<file path="config.mk">
export PLATFORM = asap7
export DESIGN_NAME = fsmc_bus_sequencer
export DESIGN_NICKNAME = d
export VERILOG_FILES = /design/src/rtl/fsmc_pkg.sv /design/src/rtl/fsmc_sync_edge.sv /design/src/rtl/fsmc_bus_sequencer.sv
export SDC_FILE = /design/constraint.sdc
export NUM_CORES = 1
export LEC_CHECK = 0
export BUFFER_PORTS_ARGS = -buffer_cell BUFx2_ASAP7_75t_R
export CORE_UTILIZATION = 64
export CORNER = BC
export DETAILED_ROUTE_END_ITERATION = 7
export GPL_TIMING_DRIVEN = 0
export PLACE_DENSITY = 0.85
export SLEW_MARGIN = 0
export SYNTH_ARGS = -nofsm -noshare
export SYNTH_HDL_FRONTEND = slang
export SYNTH_SLANG_ARGS = --single-unit
</file>
<file path="constraint.sdc">
# times in ps, capacitances in fF
create_clock -name i_clk -period 380 [get_ports i_clk]
set_input_delay 38 -clock i_clk [delete_from_list [all_inputs] [get_ports i_clk]]
set_output_delay 38 -clock i_clk [all_outputs]
set_load 1 [all_outputs]
</file>
<file path="src/rtl/fsmc_pkg.sv">
// Shared types and decode constants for the FSMC multiplexed-bus sequencer.
package fsmc_pkg;

    typedef enum logic [2:0] {
        IDLE,
        ADDR,
        WR,
        RD,
        HOLD
    } state_t;

    typedef enum logic [1:0] {
        TGT_NONE,
        TGT_TFT,
        TGT_RST,
        TGT_KEY
    } target_t;

    // Latched address is {a16, da2, da1}
    localparam logic [2:0] DEC_TFT = 3'b000;
    localparam logic [2:0] DEC_RST = 3'b010;
    localparam logic [2:0] DEC_KEY = 3'b011;

    localparam int CNT_W = 16;

endpackage

</file>
<file path="src/rtl/fsmc_sync_edge.sv">
// Multi-flop synchroniser for one async pin, with rise/fall detect on the
// synchronised value.
module fsmc_sync_edge #(
    parameter int SYNC_STAGES = 2,
    parameter bit RST_VAL     = 1'b1
) (
    input  logic i_clk,
    input  logic i_rst_n,
    input  logic i_async,
    output logic o_sync,
    output logic o_rise,
    output logic o_fall
);

    logic [SYNC_STAGES-1:0] r_sync;
    logic                   r_prev;

    always_ff @(posedge i_clk) begin
        if (!i_rst_n) begin
            r_sync <= {SYNC_STAGES{RST_VAL}};
            r_prev <= RST_VAL;
        end else begin
            r_sync <= {r_sync[SYNC_STAGES-2:0], i_async};
            r_prev <= r_sync[SYNC_STAGES-1];
        end
    end

    assign o_sync = r_sync[SYNC_STAGES-1];
    assign o_rise = r_sync[SYNC_STAGES-1] & ~r_prev;
    assign o_fall = ~r_sync[SYNC_STAGES-1] & r_prev;

endmodule

</file>
<file path="src/rtl/fsmc_bus_sequencer.sv">
// FSMC bus front end: synchronises the bus controls, latches the address on the
// NADV rise, drives registered chip selects and one-cycle access strobes.
module fsmc_bus_sequencer
    import fsmc_pkg::*;
#(
    parameter int SYNC_STAGES = 2,
    parameter int TIMEOUT     = 255,
    parameter int HOLD_CYC    = 1
) (
    input  logic       i_clk,
    input  logic       i_rst_n,
    input  logic       i_ne,
    input  logic       i_nadv,
    input  logic       i_noe,
    input  logic       i_nwe,
    input  logic       i_a16,
    input  logic [1:0] i_da,
    output logic       o_tft_cs,
    output logic       o_rst_cs,
    output logic       o_key_cs,
    output logic       o_wr_stb,
    output logic       o_rd_stb,
    output logic       o_err_timeout
);

    localparam logic [CNT_W-1:0] TMO_LAST  = CNT_W'(TIMEOUT - 1);
    localparam logic [CNT_W-1:0] HOLD_LAST = CNT_W'(HOLD_CYC - 1);

    function automatic target_t decode(input logic [2:0] a);
        case (a)
            DEC_TFT: decode = TGT_TFT;
            DEC_RST: decode = TGT_RST;
            DEC_KEY: decode = TGT_KEY;
            default: decode = TGT_NONE;
        endcase
    endfunction

    logic w_ne_s, w_ne_rise, w_ne_fall;
    logic w_nadv_s, w_nadv_rise, w_nadv_fall;
    logic w_noe_s, w_noe_rise, w_noe_fall;
    logic w_nwe_s, w_nwe_rise, w_nwe_fall;

    fsmc_sync_edge #(.SYNC_STAGES(SYNC_STAGES), .RST_VAL(1'b1)) u_sync_ne (
        .i_clk(i_clk), .i_rst_n(i_rst_n), .i_async(i_ne),
        .o_sync(w_ne_s), .o_rise(w_ne_rise), .o_fall(w_ne_fall));
    fsmc_sync_edge #(.SYNC_STAGES(SYNC_STAGES), .RST_VAL(1'b1)) u_sync_nadv (
        .i_clk(i_clk), .i_rst_n(i_rst_n), .i_async(i_nadv),
        .o_sync(w_nadv_s), .o_rise(w_nadv_rise), .o_fall(w_nadv_fall));
    fsmc_sync_edge #(.SYNC_STAGES(SYNC_STAGES), .RST_VAL(1'b1)) u_sync_noe (
        .i_clk(i_clk), .i_rst_n(i_rst_n), .i_async(i_noe),
        .o_sync(w_noe_s), .o_rise(w_noe_rise), .o_fall(w_noe_fall));
    fsmc_sync_edge #(.SYNC_STAGES(SYNC_STAGES), .RST_VAL(1'b1)) u_sync_nwe (
        .i_clk(i_clk), .i_rst_n(i_rst_n), .i_async(i_nwe),
        .o_sync(w_nwe_s), .o_rise(w_nwe_rise), .o_fall(w_nwe_fall));

    // Only edges of these are needed; levels kept for symmetry of the sync cell
    logic w_unused;
    assign w_unused = &{1'b0, w_ne_rise, w_ne_fall, w_nadv_s, w_nadv_fall,
                        w_noe_s, w_nwe_s};

    // Address bits share the control-chain depth so they align with the NADV rise
    logic [SYNC_STAGES-1:0][2:0] r_bus_sync;
    logic [2:0]                  w_bus_addr;

    always_ff @(posedge i_clk) begin
        if (!i_rst_n) begin
            r_bus_sync <= '0;
        end else begin
            r_bus_sync[0] <= {i_a16, i_da};
            for (int i = 1; i < SYNC_STAGES; i++) begin
                r_bus_sync[i] <= r_bus_sync[i-1];
            end
        end
    end

    assign w_bus_addr = r_bus_sync[SYNC_STAGES-1];

    state_t           r_state, w_state_n;
    logic [2:0]       r_addr, w_addr_n;
    logic             r_pend, w_pend_n;
    logic [2:0]       r_pend_addr, w_pend_addr_n;
    logic [CNT_W-1:0] r_cnt, w_cnt_n;
    logic             w_tmo;
    logic             w_wr_stb_n, w_rd_stb_n, w_err_n;
    target_t          w_cs_tgt;

    always_comb begin
        w_state_n     = r_state;
        w_addr_n      = r_addr;
        w_pend_n      = r_pend;
        w_pend_addr_n = r_pend_addr;
        w_wr_stb_n    = 1'b0;
        w_err_n       = 1'b0;
        w_tmo         = (r_cnt >= TMO_LAST);

        case (r_state)
            IDLE: begin
                if (r_pend) begin
                    w_state_n = ADDR;
                    w_addr_n  = r_pend_addr;
                    w_pend_n  = 1'b0;
                end else if (!w_ne_s && w_nadv_rise) begin
                    w_state_n = ADDR;
                    w_addr_n  = w_bus_addr;
                end
            end
            ADDR: begin
                if (w_nwe_fall) begin
                    w_state_n = WR;
                end else if (w_noe_fall) begin
                    w_state_n = RD;
                end else if (w_ne_s) begin
                    w_state_n = IDLE;
                end else if (w_tmo) begin
                    w_state_n = IDLE;
                    w_err_n   = 1'b1;
                end
            end
            WR: begin
                if (w_nwe_rise) begin
                    w_state_n  = HOLD;
                    w_wr_stb_n = 1'b1;
                end else if (w_tmo) begin
                    w_state_n = IDLE;
                    w_err_n   = 1'b1;
                end
            end
            RD: begin
                if (w_noe_rise) begin
                    w_state_n = HOLD;
                end else if (w_tmo) begin
                    w_state_n = IDLE;
                    w_err_n   = 1'b1;
                end
            end
            HOLD: begin
                // Next access may start while CS is still held; remember it for IDLE
                if (w_nadv_rise) begin
                    w_pend_n      = 1'b1;
                    w_pend_addr_n = w_bus_addr;
                end
                if (r_cnt >= HOLD_LAST) begin
                    w_state_n = IDLE;
                end
            end
            default: w_state_n = IDLE;
        endcase

        if (w_state_n != r_state) begin
            w_cnt_n = '0;
        end else if (r_cnt == '1) begin
            w_cnt_n = r_cnt;
        end else begin
            w_cnt_n = r_cnt + 1'b1;
        end

        w_rd_stb_n = (w_state_n == RD) && (r_state != RD);
        w_cs_tgt   = (w_state_n == IDLE) ? TGT_NONE : decode(w_addr_n);
    end

    always_ff @(posedge i_clk) begin
        if (!i_rst_n) begin
            r_state       <= IDLE;
            r_addr        <= '0;
            r_pend        <= 1'b0;
            r_pend_addr   <= '0;
            r_cnt         <= '0;
            o_tft_cs      <= 1'b1;
            o_rst_cs      <= 1'b1;
            o_key_cs      <= 1'b1;
            o_wr_stb      <= 1'b0;
            o_rd_stb      <= 1'b0;
            o_err_timeout <= 1'b0;
        end else begin
            r_state       <= w_state_n;
            r_addr        <= w_addr_n;
            r_pend        <= w_pend_n;
            r_pend_addr   <= w_pend_addr_n;
            r_cnt         <= w_cnt_n;
            o_tft_cs      <= (w_cs_tgt != TGT_TFT);
            o_rst_cs      <= (w_cs_tgt != TGT_RST);
            o_key_cs      <= (w_cs_tgt != TGT_KEY);
            o_wr_stb      <= w_wr_stb_n;
            o_rd_stb      <= w_rd_stb_n;
            o_err_timeout <= w_err_n;
        end
    end

endmodule

</file>
==> results.yml, run 1 <==
floorplan:
  fp-row-count: 25
  core_um2: 46.3
  dieHeight_um: 8.91
  initial_core_util_pct: 66.0
  dieArea_um2: 79.4
  io_pins: 15
  die_w_um: 8.91
clock_tree:
  cts_inserted_buffers: 5
  clk_path_buf_depth: 2
  clk_latency_ps: 42
  cts_setup_buffers: 0
  clock-sinks: 49
  cts_tree: "done"
  cts_root_buffer: "BUFx2"
  cts_hold_buf: 0
  cts.repair.resized: 0
  clkSlewWorstSetupHoldPaths_ps: 32
  htreeDepth: 2
status:
  status: "finished clean"
worst_setup_path:
  crit_chain: "INVx1, AND3x1, AND4x1, OA21x2, OA21x2, BUFx6f, AND3x4"
  worstPathRequired_ps: 413
  cp_data_arrival_time_ps: 259
  cp_slowest_stage_delay_ps: 55
  critPathSlowestCell: "DFFHQNx1"
  path_delay_family: "simple AND/OR/NAND/NOR gates"
  cp_max_fo: 10
  critical_path_class: "reg -> reg"
  start_kind: "register"
  crit_top_cell: "OA21x2"
  worstSetupEndpointType: "register"
  critPathBufInv: 2
timing:
  rsz0062_at_grt: "no"
  tns_ps: 0
  fin_crit_ps: 226
  finalClockSkew_ps: 5.00
  setup_slack_ps: 154
  slew_headroom_pct: 82.3
  hold_viol: 0
  max_freq_ghz: 4.43
  slew_viol_final: 0
  worst_slew_pin_slew_ps: 56.6
  finalCritPeriodShare_pct: 59.4
  setup_violations: 0
drt:
  detail-route-antenna-nets: 0
  wire_per_inst_um: 1.42
  drt-pass1-iter-count: 3
  drc: 0
  vias: 1773
  dr.first_iter.drc_count: 20
  routed_wl_um: 408
  viasPerCell: 6.16
logic_synthesis:
  ys_types: 28
  yosys_warnings: 1
  synth-simple-area-share_pct: 31.1
  synth_xor_area_share_pct: 3.77
  synth_fa_ha_area_share_pct: 0
  ys_seq_area_share_pct: 46.7
  ys_async_sr_fraction_pct: 0
  synth_fp_nets: 226
  ys.flop_type: "DFFHQNx1"
  netlist_area_um2: 30.6
  avgSynthCellArea_um2: 0.141
  synth-seq-cells: 49
  synth_compound_area_share_pct: 13.8
  synth_comb_area_leader: "simple AND/OR/NAND/NOR gates"
  syn_inst: 217
power_and_ir_drop:
  power_density_mw_per_mm2: 9340
  vdd_drop_max_uv: 2620
  p_leak_nw: 21.9
grt:
  grt_pass1_vias: 1755
  grt_pass1_wl_um: 698
  grt_overflow_total: 0
  grt_start_max_net_pins: 15
  grtUsageTotal_pct: 6.90
placed_design:
  placed_cell_area_um2: 33.1
  numPortBuffers: 14
  place_congestion: 0.516
  post-dp-hpwl_um: 310
  dpl_worst_slack_ps: 155
cells_and_area:
  postLayoutCellArea_um2: 33.7
  final_cell_mix: "49 x DFFHQNx1, 23 x BUFx2, 22 x INVx1"
  layout.nets: 247
  layout-drive-gt1-share_pct: 36.6
  final_common_cell: "DFFHQNx1"
  n_antenna_cell: 0
  area_delta_synth_final_pct: 10.3
  final_util_pct: 72.9
worst_hold_path:
  hold_class: "in -> reg"
job:
  cap_violations: 0
[final cells by class]
cell class,instances,area [um^2]
clock buffer,6,0.598
fill,229,12.6
timing repair buffer,14,1.02
clock inverter,1,0.0729
tap,50,1.46
inverter,22,0.962
sequential,49,14.3
multi-input combinational,141,14.9
buffer,5,0.437
[flip-flops by register name, indices dropped and copies added (netlist names), 2 cells and up]
signal / flops
r_pend_addr: 3
u_sync_ne.r_sync: 2
r_cnt: 16
r_bus_sync: 3
u_sync_noe.r_sync: 2
w_bus_addr: 3
r_state: 3
r_addr: 3
u_sync_nwe.r_sync: 2
u_sync_nadv.r_sync: 2
[cell families (layout without fill, tap and decap cells)]
family          after synthesis  after routing
xor+xnor                      7              7
buf+inv                      27             48
compound gates               37             37
flops                        49             49
simple gates                 97             97
[cells in the mapped netlist, types with 4 or more instances]
library cell | instances | share of area (%)
AND2x4 | 6 | 2.9
OR4x1 | 6 | 2.0
AO21x1 | 7 | 2.0
OA211x2 | 11 | 4.2
INVx1 | 22 | 3.1
OR4x2 | 4 | 1.5
OR3x1 | 6 | 1.7
OA21x2 | 8 | 2.7
AND4x1 | 8 | 2.7
XOR2x2 | 4 | 2.1
NAND2x1 | 19 | 5.4
OAI21x1 | 6 | 2.3
AND3x1 | 12 | 3.4
AND2x2 | 13 | 3.7
OR2x2 | 10 | 2.9
DFFHQNx1 | 49 | 47
NOR2x1 | 8 | 2.3
BUFx2 | 4 | 0.95
[layer usage]
layer / global-route usage (%) / vias to the layer above / wire, um
M2: 12.6 / 938 / 154
M5: 1.65 / 0 / 6
M3: 16.1 / 55 / 224
M4: 2.73 / 11 / 22
M7: 0 / - / 0
M6: 0 / 0 / 0
M1: - / 769 / -
[final timing paths]
path	start	end	slack, ps	cells after the start
max	r_state[0]$_SDFF_PN0_	r_cnt[9]$_SDFFE_PP0N_	154	7
min	i_da[1]	r_bus_sync[1]$_SDFF_PN0_	5	2
max reg2reg	r_state[0]$_SDFF_PN0_	r_cnt[9]$_SDFFE_PP0N_	154	7
min reg2reg	u_sync_nadv.r_sync[0]$_SDFF_PN1_	u_sync_nadv.r_sync[1]$_SDFF_PN1_	29	1
[power breakdown]
| part | switching, mW | internal (mW) |
|---|---|---|
| logic | 0.00875 | 0.00839 |
| clock network | 0.0604 | 0.0375 |
| registers | 0.00319 | 0.197 |
| total | 0.0723 | 0.243 |
[per-stage QoR]
step,cells,hold WS [ps],power (mW)
6_report,288,4.59,0.315
4_1_cts,288,4.53,0.316
5_1_grt,288,2.71,0.322
3_3_place_gp,281,30.5,0.224
3_5_place_dp,281,30.9,0.225
2_1_floorplan,217,30.4,0.221
No activity file was read; power rests on OpenSTA's default activity.
==> run 2: changes to the inputs <==
- CORE_UTILIZATION: 64 -> 59
- PLACE_DENSITY: 0.85 -> 0.8
- clock period: 380 -> 220 ps (I/O delays scaled with it)
==> run 2 against run 1 <==
Effect of this change: total power grew 110%; highest routed layer unchanged; core utilization grew 0.75 points; die area grew 6.5%; critical path type unchanged; hold slack gained 3.4 ps.
==> results.yml, run 2 (synthesized netlist as in run 1, its figures left out) <==
clock_tree:
  cts_root_buffer: "BUFx2"
  clkSlewWorstSetupHoldPaths_ps: 38
  htreeDepth: 2
  clk_latency_ps: 44
  clk_path_buf_depth: 2
  cts_tree: "done"
  clock-sinks: 49
  cts_inserted_buffers: 5
timing:
  finalClockSkew_ps: 5.36
  setup_slack_ps: 3.30
  max_freq_ghz: 4.61
  fin_crit_ps: 217
  hold_viol: 0
  slew_headroom_pct: 82.5
  hold_slack_ps: 8.01
  slew_viol_final: 0
  finalCritPeriodShare_pct: 98.5
  setup_violations: 0
  tns_ps: 0
  worst_slew_pin_slew_ps: 55.9
power_and_ir_drop:
  p_leak_nw: 25.1
  power_density_mw_per_mm2: 18100
  vdd_drop_max_uv: 4710
worst_setup_path:
  cp_max_fo: 6
  critical_path_class: "reg -> reg"
  cp_data_arrival_time_ps: 253
  r2r_cells: 6
  r2r_setup_slack_ps: 3
  worstSetupEndpointType: "register"
  start_kind: "register"
  worstPathRequired_ps: 256
  r2r_end: "r_cnt[4]$_SDFFE_PP0N_"
  r2r-start: "r_cnt[10]$_SDFFE_PP0N_"
grt:
  grt_overflow_total: 0
  grt_start_max_net_pins: 18
  grt_pass1_vias: 1703
  grt_pass1_wl_um: 711
  grtUsageTotal_pct: 6.36
placed_design:
  post-dp-hpwl_um: 290
  dpl_worst_slack_ps: -7.34
  place_congestion: 0.523
  numPortBuffers: 14
  placed_cell_area_um2: 33.1
drt:
  vias: 1960
  wire_per_inst_um: 1.37
  detail-route-antenna-nets: 0
  routed_wl_um: 433
  dr.first_iter.drc_count: 38
  viasPerCell: 6.20
  drt-pass1-iter-count: 3
  drc: 0
cells_and_area:
  fillers: 250
  layout.nets: 272
  n_antenna_cell: 0
  postLayoutCellArea_um2: 36.8
  area_delta_synth_final_pct: 20.5
  regMostFlops: "r_cnt"
  final_common_cell: "DFFHQNx1"
  multi_input_area_um2: 14.9
  largest_register_ffs: 16
  regArea_um2: 14.4
  final_cell_mix: "43 x DFFHQNx1, 37 x BUFx2, 22 x INVx1"
  final_util_pct: 73.6
  layout-drive-gt1-share_pct: 45.1
floorplan:
  die_w_um: 9.20
  fp-row-count: 26
  io_pins: 15
  dieHeight_um: 9.20
  initial_core_util_pct: 61.1
  dieArea_um2: 84.6
  core_um2: 50.0
worst_hold_path:
  hold_depth: 3
  hold_start: "i_rst_n"
  whs_endpoint: "u_sync_ne.r_sync[1]$_SDFF_PN1_"
  hold_class: "in -> reg"
status:
  status: "finished clean"
job:
  cap_violations: 0
==> run 2: critical path, cell delays in order (launching register included) <==
cell	delay (ps)
DFFHQNx2	55
OR4x1	36
OR4x2	42
NOR2x2	16
OR4x2	21
XOR2x2	26
AND2x4	13
==> run 2: worst max path at each step <==
stage | cells past startpoint | startpoint | endpoint
detailed placement | 7 | r_state[0]$_SDFF_PN0_ | r_cnt[9]$_SDFFE_PP0N_
finish | 6 | r_cnt[10]$_SDFFE_PP0N_ | r_cnt[4]$_SDFFE_PP0N_
global route | 6 | r_cnt[10]$_SDFFE_PP0N_ | r_cnt[4]$_SDFFE_PP0N_
CTS | 7 | r_cnt[11]$_SDFFE_PP0N_ | r_cnt[9]$_SDFFE_PP0N_
floorplan | 7 | r_state[0]$_SDFF_PN0_ | r_cnt[9]$_SDFFE_PP0N_
global placement | 7 | r_state[0]$_SDFF_PN0_ | r_cnt[9]$_SDFFE_PP0N_
==> run 2: per-layer routing <==
layer  GRT usage (%)  up-vias  wire, um
M7                 0        -         0
M6                 0        0         0
M5              1.79        0         8
M4              2.43       10        31
M3              11.2       68       197
M2              15.8     1061       197
M1                 -      821         -
==> run 2: layout make-up <==
cell class | count | area share [%]
Buffer | 5 | 1.19
Clock buffer | 7 | 3.37
Clock inverter | 1 | 0.950
Inverter | 22 | 2.61
Multi-Input combinational cell | 141 | 40.4
Sequential cell | 49 | 39.0
Tap cell | 52 | 4.12
Timing Repair Buffer | 39 | 8.31
==> run 2: timing repair <==
action	CTS	global route
resized for setup	4	2
hold buffers	10	4
endpoints found under the setup margin	10	12
endpoints found under the hold margin	7	4
setup buffers	1	10
pin swaps	0	0
==> run 2: power breakdown <==
group | leakage, nW | switching (mW) | internal (mW)
clock | 1.25 | 0.123 | 0.159
combinational | 16.0 | 0.0177 | 0.0209
sequential | 7.85 | 0.00498 | 0.340
==> run 2: stage by stage <==
| step | std cells | power (mW) |
|---|---|---|
| after detailed placement | 283 | 0.388 |
| after global routing | 316 | 0.679 |
| final | 316 | 0.666 |
| after floorplan | 217 | 0.382 |
| after CTS | 302 | 0.663 |
| after global placement | 283 | 0.387 |
==> run 3: changes to the inputs <==
- GPL_TIMING_DRIVEN: 0 -> unset
- PLACE_DENSITY: 0.8 -> 0.91
==> run 3 against run 2 <==
Effect of this change: sequential cell count unchanged; sequential share of layout area up 0.51 points; non-clock buffer count stayed put; critical path depth decreased by 1; final area is 1.9% lower; hold slack got worse by 1.0 ps; critical path type unchanged; die area stayed put; combinational power shrank 9.3%; maximum frequency grew 0.83%; first-iteration DRC count is 32% lower.
==> results.yml, run 3 (synthesized netlist as in run 1, its figures left out) <==
cells_and_area:
  regMostFlops: "r_cnt"
  area_delta_synth_final_pct: 18.2
  n_antenna_cell: 0
  regArea_um2: 14.3
  layout.nets: 272
  final_cell_mix: "49 x DFFHQNx1, 33 x BUFx2, 22 x INVx1"
  layout-drive-gt1-share_pct: 42.8
  postLayoutCellArea_um2: 36.1
  multi_input_area_um2: 14.9
  largest_register_ffs: 16
  fillers: 225
  final_common_cell: "DFFHQNx1"
grt:
  grt_pass1_vias: 1770
  grt_overflow_total: 0
  grt_pass1_wl_um: 722
  grt_start_max_net_pins: 22
  grtUsageTotal_pct: 6.43
timing:
  finalCritPeriodShare_pct: 97.7
  setup_violations: 0
  hold_viol: 0
  setup_slack_ps: 5.09
  slew_headroom_pct: 81.7
  tns_ps: 0
  slew_viol_final: 0
  max_freq_ghz: 4.65
  fin_crit_ps: 215
  worst_slew_pin_slew_ps: 58.7
  finalClockSkew_ps: 6.05
  rsz0062_at_grt: "no"
worst_hold_path:
  hold_class: "in -> reg"
job:
  cap_violations: 0
worst_setup_path:
  critPathBufInv: 0
  worstPathRequired_ps: 262
  start_kind: "register"
  critical_path_class: "reg -> reg"
  path_delay_family: "compound AO/OA/AOI/OAI gates"
  worstSetupEndpointType: "register"
  cp_data_arrival_time_ps: 257
  cp_slowest_stage_delay_ps: 46
  crit_top_cell: "OA211x2"
  cp_max_fo: 15
  critPathSlowestCell: "DFFHQNx1"
  crit_chain: "OR4x1, OA211x2, OA211x2, OA21x2, OA211x2"
floorplan:
  dieHeight_um: 9.20
  core_um2: 50.0
  dieArea_um2: 84.6
  die_w_um: 9.20
  fp-row-count: 26
  initial_core_util_pct: 61.1
  io_pins: 15
clock_tree:
  clock-sinks: 49
  cts_tree: "done"
  clkSlewWorstSetupHoldPaths_ps: 36
  cts_setup_buffers: 0
  clk_path_buf_depth: 2
  cts_root_buffer: "BUFx2"
  cts_inserted_buffers: 5
  htreeDepth: 2
  clk_latency_ps: 45
  cts.repair.resized: 0
placed_design:
  placed_cell_area_um2: 34.1
  post-dp-hpwl_um: 301
  dpl_worst_slack_ps: 7.99
  numPortBuffers: 14
  place_congestion: 0.510
drt:
  vias: 1914
  dr.first_iter.drc_count: 26
  routed_wl_um: 412
  detail-route-antenna-nets: 0
  viasPerCell: 6.06
  drt-pass1-iter-count: 2
  drc: 0
  wire_per_inst_um: 1.30
power_and_ir_drop:
  p_leak_nw: 24.8
  power_density_mw_per_mm2: 16700
  vdd_drop_max_uv: 4390
  total_power_uw: 605
status:
  status: "finished clean"
-- run 3: what timing repair did --
item | 4_1_cts | 5_1_grt
setup endpoints to repair | 0 | 0
hold buffers | 14 | 0
endpoints found under the hold margin | 7 | 0
-- run 3: metrics by stage --
| stage | hold WS [ps] | std cells | utilization (%) |
|---|---|---|---|
| global route | 6.78 | 316 | 72.2 |
| floorplan | 24.2 | 217 | - |
| detailed placement | 30.6 | 294 | 68.1 |
| finish | 7.00 | 316 | 72.2 |
| CTS | 6.81 | 316 | 72.2 |
| global placement | 30.5 | 294 | 68.1 |
-- run 3: tightest hold or removal path: stages --
cell and delay [ps]:
BUFx2 12, NAND2x1 11, AOI211x1 8, OA21x2 12
-- run 3: cell type report --
type,instances,area share [%]
multi-input combinational,141,41.2
clock buffer,6,2.22
clock inverter,2,0.646
timing repair buffer,44,9.52
tap,52,4.20
sequential,49,39.5
inverter,22,2.66
-- run 3: where the power goes --
part	switching [mW]	internal [mW]
combinational	0.0167	0.0183
clock	0.123	0.102
sequential	0.00503	0.340
total	0.145	0.460
-- run 3: path summary, 6_finish.rpt --
check / start / endpoint / slack, ps / cells after the start
setup / recovery: r_cnt[5]$_SDFFE_PP0N_ / r_cnt[13]$_SDFFE_PP0N_ / 5 / 5
setup reg to reg: r_cnt[5]$_SDFFE_PP0N_ / r_cnt[13]$_SDFFE_PP0N_ / 5 / 5
hold reg to reg: u_sync_noe.r_sync[0]$_SDFF_PN1_ / u_sync_noe.r_sync[1]$_SDFF_PN1_ / 28 / 1
hold / removal: i_rst_n / o_err_timeout$_SDFF_PN0_ / 7 / 4
-- run 3: layer usage --
layer | wire, um | up-vias | global-route usage [%] | part of all wire [%]
M1 | - | 821 | - | -
M2 | 174 | 1011 | 14.3 | 42
M3 | 199 | 73 | 12.7 | 48
M4 | 29 | 9 | 2.09 | 7.0
M5 | 9 | 0 | 2.19 | 2.2
M6 | 0 | 0 | 0 | 0
M7 | 0 | - | 0 | 0
